==> src/rtl/operand_loader_pkg.sv <==
// loader_pkg: shared state type, widths and stage encodings for operand_loader
package loader_pkg;
    localparam int OPND_W = 6;
    localparam int OP_W = 3;
    typedef enum logic [1:0] {ENTER_A, ENTER_B, ENTER_OP, STROBE} loader_state_t;
    localparam logic [1:0] STAGE_A = 2'd0;
    localparam logic [1:0] STAGE_B = 2'd1;
    localparam logic [1:0] STAGE_OP = 2'd2;
    localparam logic [1:0] STAGE_STROBE = 2'd3;
    function automatic logic [1:0] stage_of(input loader_state_t s);
        return s == ENTER_A ? STAGE_A : s == ENTER_B ? STAGE_B : s == ENTER_OP ? STAGE_OP : STAGE_STROBE;
    endfunction
endpackage

==> src/rtl/operand_loader_if.sv <==
// operand_loader_if: switch/button inputs and operand/strobe outputs of the loader
interface operand_loader_if;
    import loader_pkg::*;
    logic [OPND_W-1:0] sw;
    logic btn;
    logic [OPND_W-1:0] a;
    logic [OPND_W-1:0] b;
    logic [OP_W-1:0] op;
    logic set;
    logic [1:0] stage;
    logic busy;
    modport master(output sw, btn, input a, b, op, set, stage, busy);
    modport slave(input sw, btn, output a, b, op, set, stage, busy);
endinterface

==> src/rtl/operand_loader_button.sv <==
// loader_button: 2-FF btn sync, debouncer when LOADER_DEBOUNCE_EN is defined, falling-edge press
module loader_button #(
    parameter int DEBOUNCE_CYCLES = 16
) (
    input  logic iclk,
    input  logic rst,
    input  logic i_btn,
    output logic o_press
);
    logic [1:0] r_sync;
    logic r_prev;
    logic w_level;
    always_ff @(posedge iclk) begin
        if (rst) begin
            r_sync <= 2'b11;
            r_prev <= 1'b1;
        end else begin
            r_sync <= {r_sync[0], i_btn};
            r_prev <= w_level;
        end
    end
`ifdef LOADER_DEBOUNCE_EN
    localparam int CNT_W = $clog2(DEBOUNCE_CYCLES + 1);
    logic [CNT_W-1:0] r_cnt;
    logic r_level;
    always_ff @(posedge iclk) begin
        if (rst) begin
            r_cnt <= '0;
            r_level <= 1'b1;
        end else if (r_sync[1] == r_level) begin
            r_cnt <= '0;
        end else if (r_cnt == CNT_W'(DEBOUNCE_CYCLES - 1)) begin
            r_cnt <= '0;
            r_level <= r_sync[1];
        end else begin
            r_cnt <= r_cnt + 1'b1;
        end
    end
    assign w_level = r_level;
`else
    assign w_level = r_sync[1];
`endif
    assign o_press = r_prev & ~w_level;
    if (DEBOUNCE_CYCLES < 1) begin : g_bad_debounce
        $error("DEBOUNCE_CYCLES must be at least 1");
    end
endmodule

==> src/rtl/operand_loader.sv <==
// operand_loader: A/B/OP entry FSM with active-low set strobe; LOADER_DEBOUNCE_EN adds btn debounce
module operand_loader
    import loader_pkg::*;
#(
    parameter int SET_LOW_CYCLES = 4,
    parameter int DEBOUNCE_CYCLES = 16
) (
    input logic iclk,
    input logic rst,
    operand_loader_if.slave bus
);
    localparam int CNT_W = $clog2(SET_LOW_CYCLES + 1);
    loader_state_t r_state, w_state;
    logic [OPND_W-1:0] r_a, r_b, w_a, w_b;
    logic [OP_W-1:0] r_op, w_op;
    logic [CNT_W-1:0] r_cnt, w_cnt;
    logic [1:0] r_stage;
    logic r_busy;
    logic w_press;
    loader_button #(.DEBOUNCE_CYCLES(DEBOUNCE_CYCLES)) u_button (
        .iclk(iclk),
        .rst(rst),
        .i_btn(bus.btn),
        .o_press(w_press)
    );
    always_ff @(posedge iclk) begin
        if (rst) begin
            r_state <= ENTER_A;
            r_a <= '0;
            r_b <= '0;
            r_op <= '0;
            r_cnt <= '0;
            r_stage <= STAGE_A;
            r_busy <= 1'b0;
        end else begin
            r_state <= w_state;
            r_a <= w_a;
            r_b <= w_b;
            r_op <= w_op;
            r_cnt <= w_cnt;
            r_stage <= stage_of(w_state);
            r_busy <= w_state == STROBE;
        end
    end
    // presses arriving during STROBE fall through untouched and are lost
    always_comb begin
        w_state = r_state;
        w_a = r_a;
        w_b = r_b;
        w_op = r_op;
        w_cnt = r_cnt;
        if (r_state == STROBE) begin
            w_cnt = r_cnt - 1'b1;
            w_state = r_cnt == CNT_W'(1) ? ENTER_A : STROBE;
        end else if (w_press) begin
            w_a = r_state == ENTER_A ? bus.sw : r_a;
            w_b = r_state == ENTER_B ? bus.sw : r_b;
            w_op = r_state == ENTER_OP ? bus.sw[OP_W-1:0] : r_op;
            w_cnt = r_state == ENTER_OP ? CNT_W'(SET_LOW_CYCLES) : r_cnt;
            w_state = r_state == ENTER_A ? ENTER_B : r_state == ENTER_B ? ENTER_OP : STROBE;
        end
    end
    assign bus.a = r_a;
    assign bus.b = r_b;
    assign bus.op = r_op;
    assign bus.set = ~r_busy;
    assign bus.stage = r_stage;
    assign bus.busy = r_busy;
    if (SET_LOW_CYCLES < 3) begin : g_bad_set
        $error("SET_LOW_CYCLES must be at least 3");
    end
endmodule

==> src/flat_wrapper.sv <==
// flat-port wrapper written by rule: the top's interface ports become plain ports
module operand_loader_flat import loader_pkg::*;
#(
    parameter int SET_LOW_CYCLES = 4,
    parameter int DEBOUNCE_CYCLES = 16
)
  (iclk, rst, bus_sw, bus_btn, bus_a, bus_b, bus_op, bus_set, bus_stage, bus_busy);
  operand_loader_if bus_i ();
  input logic iclk;
  input logic rst;
  input wire logic [$bits(bus_i.sw)-1:0] bus_sw;
  input wire logic [$bits(bus_i.btn)-1:0] bus_btn;
  output wire logic [$bits(bus_i.a)-1:0] bus_a;
  output wire logic [$bits(bus_i.b)-1:0] bus_b;
  output wire logic [$bits(bus_i.op)-1:0] bus_op;
  output wire logic [$bits(bus_i.set)-1:0] bus_set;
  output wire logic [$bits(bus_i.stage)-1:0] bus_stage;
  output wire logic [$bits(bus_i.busy)-1:0] bus_busy;
  assign bus_i.sw = bus_sw;
  assign bus_i.btn = bus_btn;
  assign bus_a = bus_i.a;
  assign bus_b = bus_i.b;
  assign bus_op = bus_i.op;
  assign bus_set = bus_i.set;
  assign bus_stage = bus_i.stage;
  assign bus_busy = bus_i.busy;
  operand_loader #(.SET_LOW_CYCLES(SET_LOW_CYCLES), .DEBOUNCE_CYCLES(DEBOUNCE_CYCLES)) u_core (.iclk(iclk), .rst(rst), .bus(bus_i));
endmodule
==> config.mk <==
export PLATFORM = asap7
export DESIGN_NAME = operand_loader_flat
export DESIGN_NICKNAME = d
export VERILOG_FILES = /design/src/rtl/operand_loader_pkg.sv /design/src/rtl/operand_loader_if.sv /design/src/rtl/operand_loader_button.sv /design/src/rtl/operand_loader.sv /design/src/flat_wrapper.sv
export SDC_FILE = /design/constraint.sdc
export NUM_CORES = 1
export LEC_CHECK = 0
export BUFFER_PORTS_ARGS = -buffer_cell BUFx3_ASAP7_75t_R
export CORE_MARGIN = 1
export CORE_UTILIZATION = 25
export CORNER = TC
export CTS_BUF_LIST = BUFx8_ASAP7_75t_R
export DETAILED_ROUTE_END_ITERATION = 10
export PLACE_DENSITY = 0.57
export SLEW_MARGIN = 10
export SYNTH_ARGS = -nofsm -noshare
export SYNTH_HDL_FRONTEND = slang
export SYNTH_SLANG_ARGS = --single-unit
==> constraint.sdc <==
# times in ps, capacitances in fF
create_clock -name iclk -period 370 [get_ports iclk]
set_input_delay 37 -clock iclk [delete_from_list [all_inputs] [get_ports iclk]]
set_output_delay 37 -clock iclk [all_outputs]
set_load 1 [all_outputs]
==> summary.txt, run 1 <==
# fillers = 291
YS warnings = 1
most frequent cell after synthesis = DFFHQNx1
post-synthesis async set-or-reset flop share = 0
Crit Path Category = flip-flop to flip-flop
Static Leak = 19.3 nW
DP Area = 19.1 um2
GRT Total Usage = 0.0363
setup TNS = 0 ps
Worst Clk Skew = 1.54 ps
syn avg cell area = 0.131 um2
cell taking the most area after synthesis = DFFHQNx1
largest net degree at the start of global routing = 20
worst-skew pair later-pin latency = 46 ps
fraction of final layout cells sized beyond drive strength 1 = 0.424
CP Cell Sequence = INVx4, OR4x2, OA211x2, NOR2x1
Rel. slew slack = 0.668
setup ws final = 129 ps
Worst path top cell family by delay = simple AND/OR/NAND/NOR gates
post-synth top area share = 0.483
antenna cells = 0
Pwr Density = 8250 nW/um2
max_cap viols = 0
Slowest cell on crit path = DFFHQNx1
Mapped Area = 15.7 um2
Die Ht = 9.92 um
root buffer cell = BUFx8
Hold Crit Class = primary input to flip-flop
Detail Route Antenna Nets = 0
Seq/Total Area, Yosys = 0.483
Initial Util = 0.254
total number of vias = 1017
fin. max-slew vios = 0
synth cell count leaders = 26 x DFFHQNx1, 22 x INVx1, 18 x OA211x2, 17 x NAND2x1, 6 x NOR2x1
die width = 9.92 um
peak supply drop = 1.84 mV
CP endpoint kind = flip-flop
minimum clock period = 241 ps
DR pass1 iterations = 2
via density per instance = 5.03
GPL Wtd Cong = 0.496
CP max FO = 13
I/O Buffers = 27
post-synth net total = 129
worst slew pin tran = 106 ps
RSZ-0062 raised after global routing = false
DR WL/cell = 1.34 um
Max Clk Rate = 4150 MHz
Arrival @ worst endpoint = 276 ps
Area Overhead vs Synth = 26.0%
max incr delay on CP = 77 ps
row cnt = 29
post-DP HPWL = 191 um
# hold bufs at CTS = 0
clk slew on worst S/H paths = 17 ps
synth top area cells = DFFHQNx1 48%, OA211x2 13%, NAND2x1 9.5%
Synth cell types = 22
part of the cycle the worst path needs = 0.652
post_cts resized = 0
CP required = 404 ps
CTS Buf Count = 3
core area = 61.7 um2
Net count, final = 154
CTS H-tree depth = 1
first-pass GRT wire length = 458 um
# clock sinks = 26
Synth Flop Type = DFFHQNx1
Residual DRC = 0
CTS tree = built
worst hold slack = 9.39 ps
postcts setup bufs = 0
GR Overflow Total = 0
I/O pins = 28
number of buffers and inverters on the critical path = 1
count of state elements after synthesis = 26
Mapped Cells = 120
final setup vio count = 0
WL final = 271 um
Final Hold Vio Count = 0
status = finished, final reports clean
die area = 98.4 um2
clk buf depth = 2
Design Area, Final = 19.8 um2
vias in the first global route = 1024
total chip power = 0.163 mW
Detailed Route Iter0 Violations = 18
Startpoint Class = flip-flop
worst slack, placed = 127 ps
-- cells in the final DEF, fill, tap and decap left out --
master    synthesis  layout
AO21x2            1       1
INVx4             1       1
OA21x2            2       2
OA211x2          18      18
NOR2x1            6       6
BUFx8             0       4
INVx1            22      22
DFFHQNx1         26      26
OR4x1             2       2
AOI21x1           5       5
AND4x2            1       1
AO221x1           1       1
AND3x1            2       2
BUFx3             1      27
INVx2             2       2
AND2x2            1       1
OR4x2             1       1
AO21x1            2       2
INVx3             1       1
NAND2x1          17      17
OR2x2             2       2
-- cell families (layout without fill, tap and decap cells) --
group / Yosys count / count (layout) / synth area share
buf+inv: 33 / 57 / 0.122
simple gates: 32 / 32 / 0.184
compound gates: 29 / 29 / 0.211
flops: 26 / 26 / 0.483
-- power breakdown --
part	internal, mW	switching [mW]
clock network	0.0367	0.0254
logic	0.00687	0.00606
registers	0.0861	0.00180
-- worst reg2reg max path: cells and delay by family, from the launching register on --
family / cells / stage delay (ps)
DFF: 1 / 77
buffers and inverters: 1 / 18
AOI/OAI and AO/OA: 1 / 57
and+or+nand+nor: 2 / 78
-- per-stage QoR --
step | utilization | cells
2_1_floorplan | - | 120
3_3_place_gp | 0.309 | 198
3_5_place_dp | 0.309 | 198
4_1_cts | 0.320 | 202
5_1_grt | 0.320 | 202
6_report | 0.320 | 202
-- registers in the layout, indices dropped and copies added, names as in the netlist --
name                    cells
u_core.bus.stage            2
u_core.r_state              2
u_core.bus.op               3
u_core.u_button.r_sync      2
u_core.bus.busy             1
u_core.r_cnt                3
u_core.u_button.r_prev      1
u_core.bus.a                6
u_core.bus.b                6
-- area by class of cell --
type | count | area, um2 | area share
clock buffers | 4 | 0.700 | 0.0354
well taps | 58 | 1.69 | 0.0855
inverters | 26 | 1.24 | 0.0627
repair buffers | 27 | 2.36 | 0.119
multi-input cells | 61 | 6.20 | 0.313
flip-flops and latches | 26 | 7.58 | 0.383
-- final timing paths --
check | startpoint | end | slack (ps) | cells after the start
min | rst | u_core.r_state[0] | 9 | 2
max reg2reg | u_core.r_state[1] | u_core.bus.stage[1] | 129 | 4
max | u_core.r_state[1] | u_core.bus.stage[1] | 129 | 4
min reg2reg | u_core.u_button.r_sync[0] | u_core.u_button.r_sync[1] | 48 | 1
-- metal layers --
metal,vias up,GRT usage,wire (um)
M1,433,-,-
M2,517,0.0810,119
M3,48,0.0638,117
M4,19,0.0199,21
M5,0,0.0147,13
M6,0,0,0
M7,-,0,0
Note: power is estimated with default switching activity, not from simulation.
==> inputs of run 2 (changes only) <==
clock period = 240 ps   (was 370 ps; I/O delays follow)
==> run 2 against run 1 <==
Against the previous run:
- sequential cell count unchanged
- count of clock-buffer cells in the layout shrank 1
- first-iteration DRC count rose by 110%
- combinational power up 70%
- total power increased by 49%
==> summary.txt, run 2 (synthesis gave the netlist of run 1 again) <==
CTS Buf Count = 3 (unchanged)
Residual DRC = 0 (unchanged)
Internal = 0.189 mW (+46%)
M4 Wirelength = 25 um (+19%)
post-DP HPWL = 203 um (+6.2%)
core area = 61.7 um2 (unchanged)
WL final = 265 um (-2.2%)
dpl cells = 205 (+3.5%)
CP endpoint kind = flip-flop
M3 wire length = 119 um (+1.7%)
Final Hold Vio Count = 0 (unchanged)
Net count, final = 163 (+5.8%)
combinational power share = 0.090 (+0.011)
status = finished, final reports clean
fin. max-slew vios = 0 (unchanged)
Max Clk Rate = 4630 MHz (+12%)
Startpoint Class = flip-flop
Pwr Density = 11900 nW/um2 (+44%)
via density per instance = 4.97 (-1.3%)
Arrival @ worst endpoint = 251 ps (-24 ps)
minimum clock period = 216 ps (-25.3 ps)
Area Overhead vs Synth = 30.6%
fin cells = 211 (+4.5%)
CP required = 275 ps (-129 ps)
Detail Route Antenna Nets = 0 (unchanged)
Detailed Route Iter0 Violations = 38 (+20)
largest net degree at the start of global routing = 20 (unchanged)
vias in the first global route = 1018 (-0.59%)
post_cts resized = 0 (unchanged)
sw frac = 0.224 (+0.0195)
M2 Wirelength = 107 um (-10%)
power share of the clock group = 0.355 (-0.026)
GR Overflow Total = 0 (unchanged)
peak supply drop = 2.34 mV (+28%)
highest routed metal layer = M5
fraction of final layout cells sized beyond drive strength 1 = 0.458 (+0.0339)
root buffer cell = BUFx8
GPL Wtd Cong = 0.488 (-1.7%)
Initial Util = 0.254 (unchanged)
clk slew on worst S/H paths = 19 ps (+2 ps)
# clock sinks = 26 (unchanged)
max_cap viols = 0 (unchanged)
clk buf depth = 2 (unchanged)
Rel. slew slack = 0.804 (+0.136)
postcts setup bufs = 0 (unchanged)
die width = 9.92 um (unchanged)
most common cell after layout, fill and taps aside = BUFx3
I/O Buffers = 27 (unchanged)
final setup vio count = 0 (unchanged)
Crit Path Category = flip-flop to flip-flop
part of the cycle the worst path needs = 0.900 (+0.248)
DR WL/cell = 1.26 um (-6.4%)
NetSw = 0.0544 mW (+64%)
RSZ-0062 raised after global routing = false
sequential power share = 0.555 (+0.016)
# fillers = 300 (+3.1%)
GRT Total Usage = 0.0348 (-0.00153)
first-pass GRT wire length = 435 um (-5.0%)
I/O pins = 28 (unchanged)
worst slew pin tran = 62.7 ps (-43.5 ps)
antenna cells = 0 (unchanged)
Hold Crit Class = primary input to flip-flop
row cnt = 29 (unchanged)
setup TNS = 0 ps (unchanged)
Worst Clk Skew = 2.76 ps (+1.22 ps)
CP max FO = 8 (-5)
CTS tree = built
total number of vias = 1048 (+3.0%)
Die Ht = 9.92 um (unchanged)
Static Leak = 20.8 nW (+7.8%)
CTS H-tree depth = 1 (unchanged)
die area = 98.4 um2 (unchanged)
most frequent cells in the layout = 33 x BUFx3, 26 x DFFHQNx1, 22 x INVx1, 18 x OA211x2, 17 x NAND2x1
DR pass1 iterations = 3 (+1)
worst-skew pair later-pin latency = 47 ps (+2 ps)
## run 2: critical path: stages, from the launching register on
cell and delay, ps:
DFFHQNx1 68, INVx4 16, OR4x2 54, BUFx6f 28, NAND2x1 10, OA211x2 28
## run 2: stage by stage
step                hold WS (ps)  worst slack, ps  utilization  total power [mW]  area (um2)
global route                7.46             17.3        0.332             0.249        20.5
finish                      8.08             24.0        0.332             0.243        20.5
global placement            46.8             23.1        0.320             0.161        19.7
CTS                         8.38             25.1        0.332             0.245        20.5
detailed placement          46.8             22.6        0.320             0.161        19.7
floorplan                   34.1             22.4            -             0.153        15.7
## run 2: path summary, 6_finish.rpt
check	startpoint	end	slack, ps	cells after the start
max	u_core.r_state[1]	u_core.bus.b[3]	24	5
min	bus_sw[2]	u_core.bus.op[2]	8	2
max reg2reg	u_core.r_state[1]	u_core.bus.b[3]	24	5
min reg2reg	u_core.u_button.r_sync[0]	u_core.u_button.r_sync[1]	47	1
## run 2: what timing repair did
action,CTS,global route
endpoints found under the hold margin,6,0
setup endpoints to repair,0,0
hold buffers,2,0
## run 2: power groups by stage
| stage | sequential [mW] | combinational [mW] | clock, mW |
|---|---|---|---|
| 2_1_floorplan | 0.140 | 0.0131 | 0 |
| 3_3_place_gp | 0.140 | 0.0216 | 0 |
| 3_5_place_dp | 0.140 | 0.0216 | 0 |
| 4_1_cts | 0.135 | 0.0222 | 0.0875 |
| 5_1_grt | 0.135 | 0.0234 | 0.0903 |
| 6_report | 0.135 | 0.0219 | 0.0864 |
## run 2: cell type report
type	count	area, um2	share of cell area
flip-flops and latches	26	7.58	0.370
multi-input cells	61	6.20	0.302
repair buffers	36	3.18	0.155
well taps	58	1.69	0.0826
inverters	26	1.24	0.0605
clock buffers	3	0.525	0.0256
clock inverters	1	0.0729	0.00356
## run 2: metal layers
layer / track usage / vias up
M7: 0 / -
M6: 0 / 0
M5: 0.0151 / 0
M4: 0.0211 / 19
M3: 0.0648 / 53
M2: 0.0705 / 525
M1: - / 451
==> inputs of run 3 (changes only) <==
CORE_ASPECT_RATIO = 1.25   (was default)
==> run 3 against run 2 <==
Against the previous run:
- global-route usage increased by 0.13 points
- highest routed layer unchanged
- worst setup slack got worse by 5.3 ps
- core utilization increased by 0.61 points
- non-clock buffer count decreased by 3
==> summary.txt, run 3 (synthesis gave the netlist of run 1 again) <==
status = finished, final reports clean
peak supply drop = 2.29 mV (-2.1%)
worst reg2reg path depth = 5 (unchanged)
I/O Buffers = 27 (unchanged)
core area = 60.7 um2 (-1.7%)
sw frac = 0.205 (-0.0181)
Detail Route Antenna Nets = 0 (unchanged)
CP required = 275 ps (about the same)
Pwr Density = 12300 nW/um2 (+3.7%)
GR Overflow Total = 0 (unchanged)
power share of the clock group = 0.380 (+0.025)
worst slew pin tran = 63.3 ps (+0.570 ps)
Initial Util = 0.259 (+0.00452)
die width = 9.09 um (-8.4%)
Internal = 0.201 mW (+6.2%)
CTS tree = built
Worst Clk Skew = 2.30 ps (-0.462 ps)
Die Ht = 10.9 um (+9.4%)
WL final = 275 um (+3.8%)
CTS H-tree depth = 1 (unchanged)
root buffer cell = BUFx8
register-to-register setup slack = 19 ps (-5 ps)
total number of vias = 1039 (-0.86%)
row cnt = 32 (+10%)
vias in the first global route = 1066 (+4.7%)
max_cap viols = 0 (unchanged)
worst-skew pair later-pin latency = 47 ps (about the same)
Util after Layout = 0.338 (+0.00614)
Crit Path Category = flip-flop to flip-flop
via density per instance = 4.86 (-2.2%)
clk buf depth = 2 (unchanged)
Static Leak = 20.4 nW (-1.8%)
Startpoint Class = flip-flop
Net count, final = 160 (-1.8%)
post-DP HPWL = 213 um (+4.9%)
most frequent cells in the layout = 30 x BUFx3, 26 x DFFHQNx1, 22 x INVx1, 18 x OA211x2, 17 x NAND2x1
GPL Wtd Cong = 0.536 (+9.8%)
GRT Total Usage = 0.0361 (+0.00126)
Rel. slew slack = 0.802 (-0.00178)
DR WL/cell = 1.29 um (+2.3%)
# clock sinks = 26 (unchanged)
Hold Crit Class = primary input to flip-flop
fin. max-slew vios = 0 (unchanged)
part of the cycle the worst path needs = 0.922 (+0.0219)
minimum clock period = 221 ps (+5.25 ps)
antenna cells = 0 (unchanged)
most common cell after layout, fill and taps aside = BUFx3
Detailed Route Iter0 Violations = 24 (-37%)
total chip power = 0.252 mW (+3.7%)
FF-to-FF End = u_core.bus.b[3]
CP max FO = 12 (+4)
DR pass1 iterations = 2 (-1)
worst hold slack = 8.34 ps (+0.258 ps)
CP endpoint kind = flip-flop
sequential power share = 0.536 (-0.019)
Hold Path Depth = 2 (unchanged)
Arrival @ worst endpoint = 257 ps (+5 ps)
combinational power share = 0.084 (-0.006)
Max Clk Rate = 4520 MHz (-2.4%)
die area = 98.6 um2 (+0.20%)
CTS Buf Count = 3 (unchanged)
reg-to-reg critical path startpoint = u_core.r_state[1]
Final Hold Vio Count = 0 (unchanged)
worst slack, placed = 17.8 ps (-4.78 ps)
final setup vio count = 0 (unchanged)
setup TNS = 0 ps (unchanged)
clk slew on worst S/H paths = 19 ps (about the same)
setup ws final = 18.8 ps (-5.25 ps)
first-pass GRT wire length = 462 um (+6.2%)
Min-Delay Endpoint = u_core.bus.a[5]
NetSw = 0.0519 mW (-4.7%)
RSZ-0062 raised after global routing = false
start point of the worst min-delay path = bus_sw[5]
post_cts resized = 0 (unchanged)
largest net degree at the start of global routing = 20 (unchanged)
Area Overhead vs Synth = 30.7% (about the same)
fraction of final layout cells sized beyond drive strength 1 = 0.447 (-0.0108)
Residual DRC = 0 (unchanged)
I/O pins = 28 (unchanged)
## run 3: changes by cell type in the layout (fill, tap and decap cells not counted)
cell,change
BUFx3,-3
BUFx8,+1
INVx3,-1
## run 3: timing repair
item                      CTS  global route
setup buffers               0             0
hold buffers                2             0
hold endpoints to repair    6             0
## run 3: how the worst max path moves through the flow
stage / from / to / cells past startpoint / slack, ps
2_1_floorplan: u_core.r_state[1] / u_core.bus.b[3] / 5 / 22
3_3_place_gp: u_core.r_state[1] / u_core.bus.b[4] / 5 / 20
3_5_place_dp: u_core.r_state[1] / u_core.bus.b[3] / 5 / 18
4_1_cts: u_core.r_state[1] / u_core.bus.b[3] / 5 / 20
5_1_grt: u_core.r_state[1] / u_core.bus.b[3] / 5 / 13
6_report: u_core.r_state[1] / u_core.bus.b[3] / 5 / 19
## run 3: cell type report
type                       count  area (um2)
tap                           64        1.87
inverter                      26        1.24
timing repair buffer          33        2.92
multi-input combinational     61        6.20
clock buffer                   4       0.700
fill                         293        40.2
sequential                    26        7.58
## run 3: worst max-delay path, cell delays in order (launching register included)
cell,delay [ps]
DFFHQNx1,77
INVx4,18
OR4x2,46
BUFx6f,26
NAND2x1,13
OA211x2,28
## run 3: stage by stage
stage / instances / area, um2
finish: 214 / 20.5
global route: 214 / 20.5
CTS: 214 / 20.5
detailed placement: 208 / 19.7
global placement: 208 / 19.7
floorplan: 120 / 15.7
## run 3: metal layers
metal	track usage	wire length, um	vias to the layer above
M7	0	0	-
M6	0	0	0
M5	0.0109	8	0
M4	0.0251	29	11
M3	0.0695	128	52
M2	0.0720	108	531
M1	-	-	445
## run 3: power by group through the flow
stage	Sequential [mW]	Clock (mW)	Combinational (mW)
2_1_floorplan	0.140	0	0.0131
3_3_place_gp	0.140	0	0.0206
3_5_place_dp	0.140	0	0.0208
4_1_cts	0.135	0.0973	0.0214
5_1_grt	0.135	0.101	0.0225
6_report	0.135	0.0960	0.0211
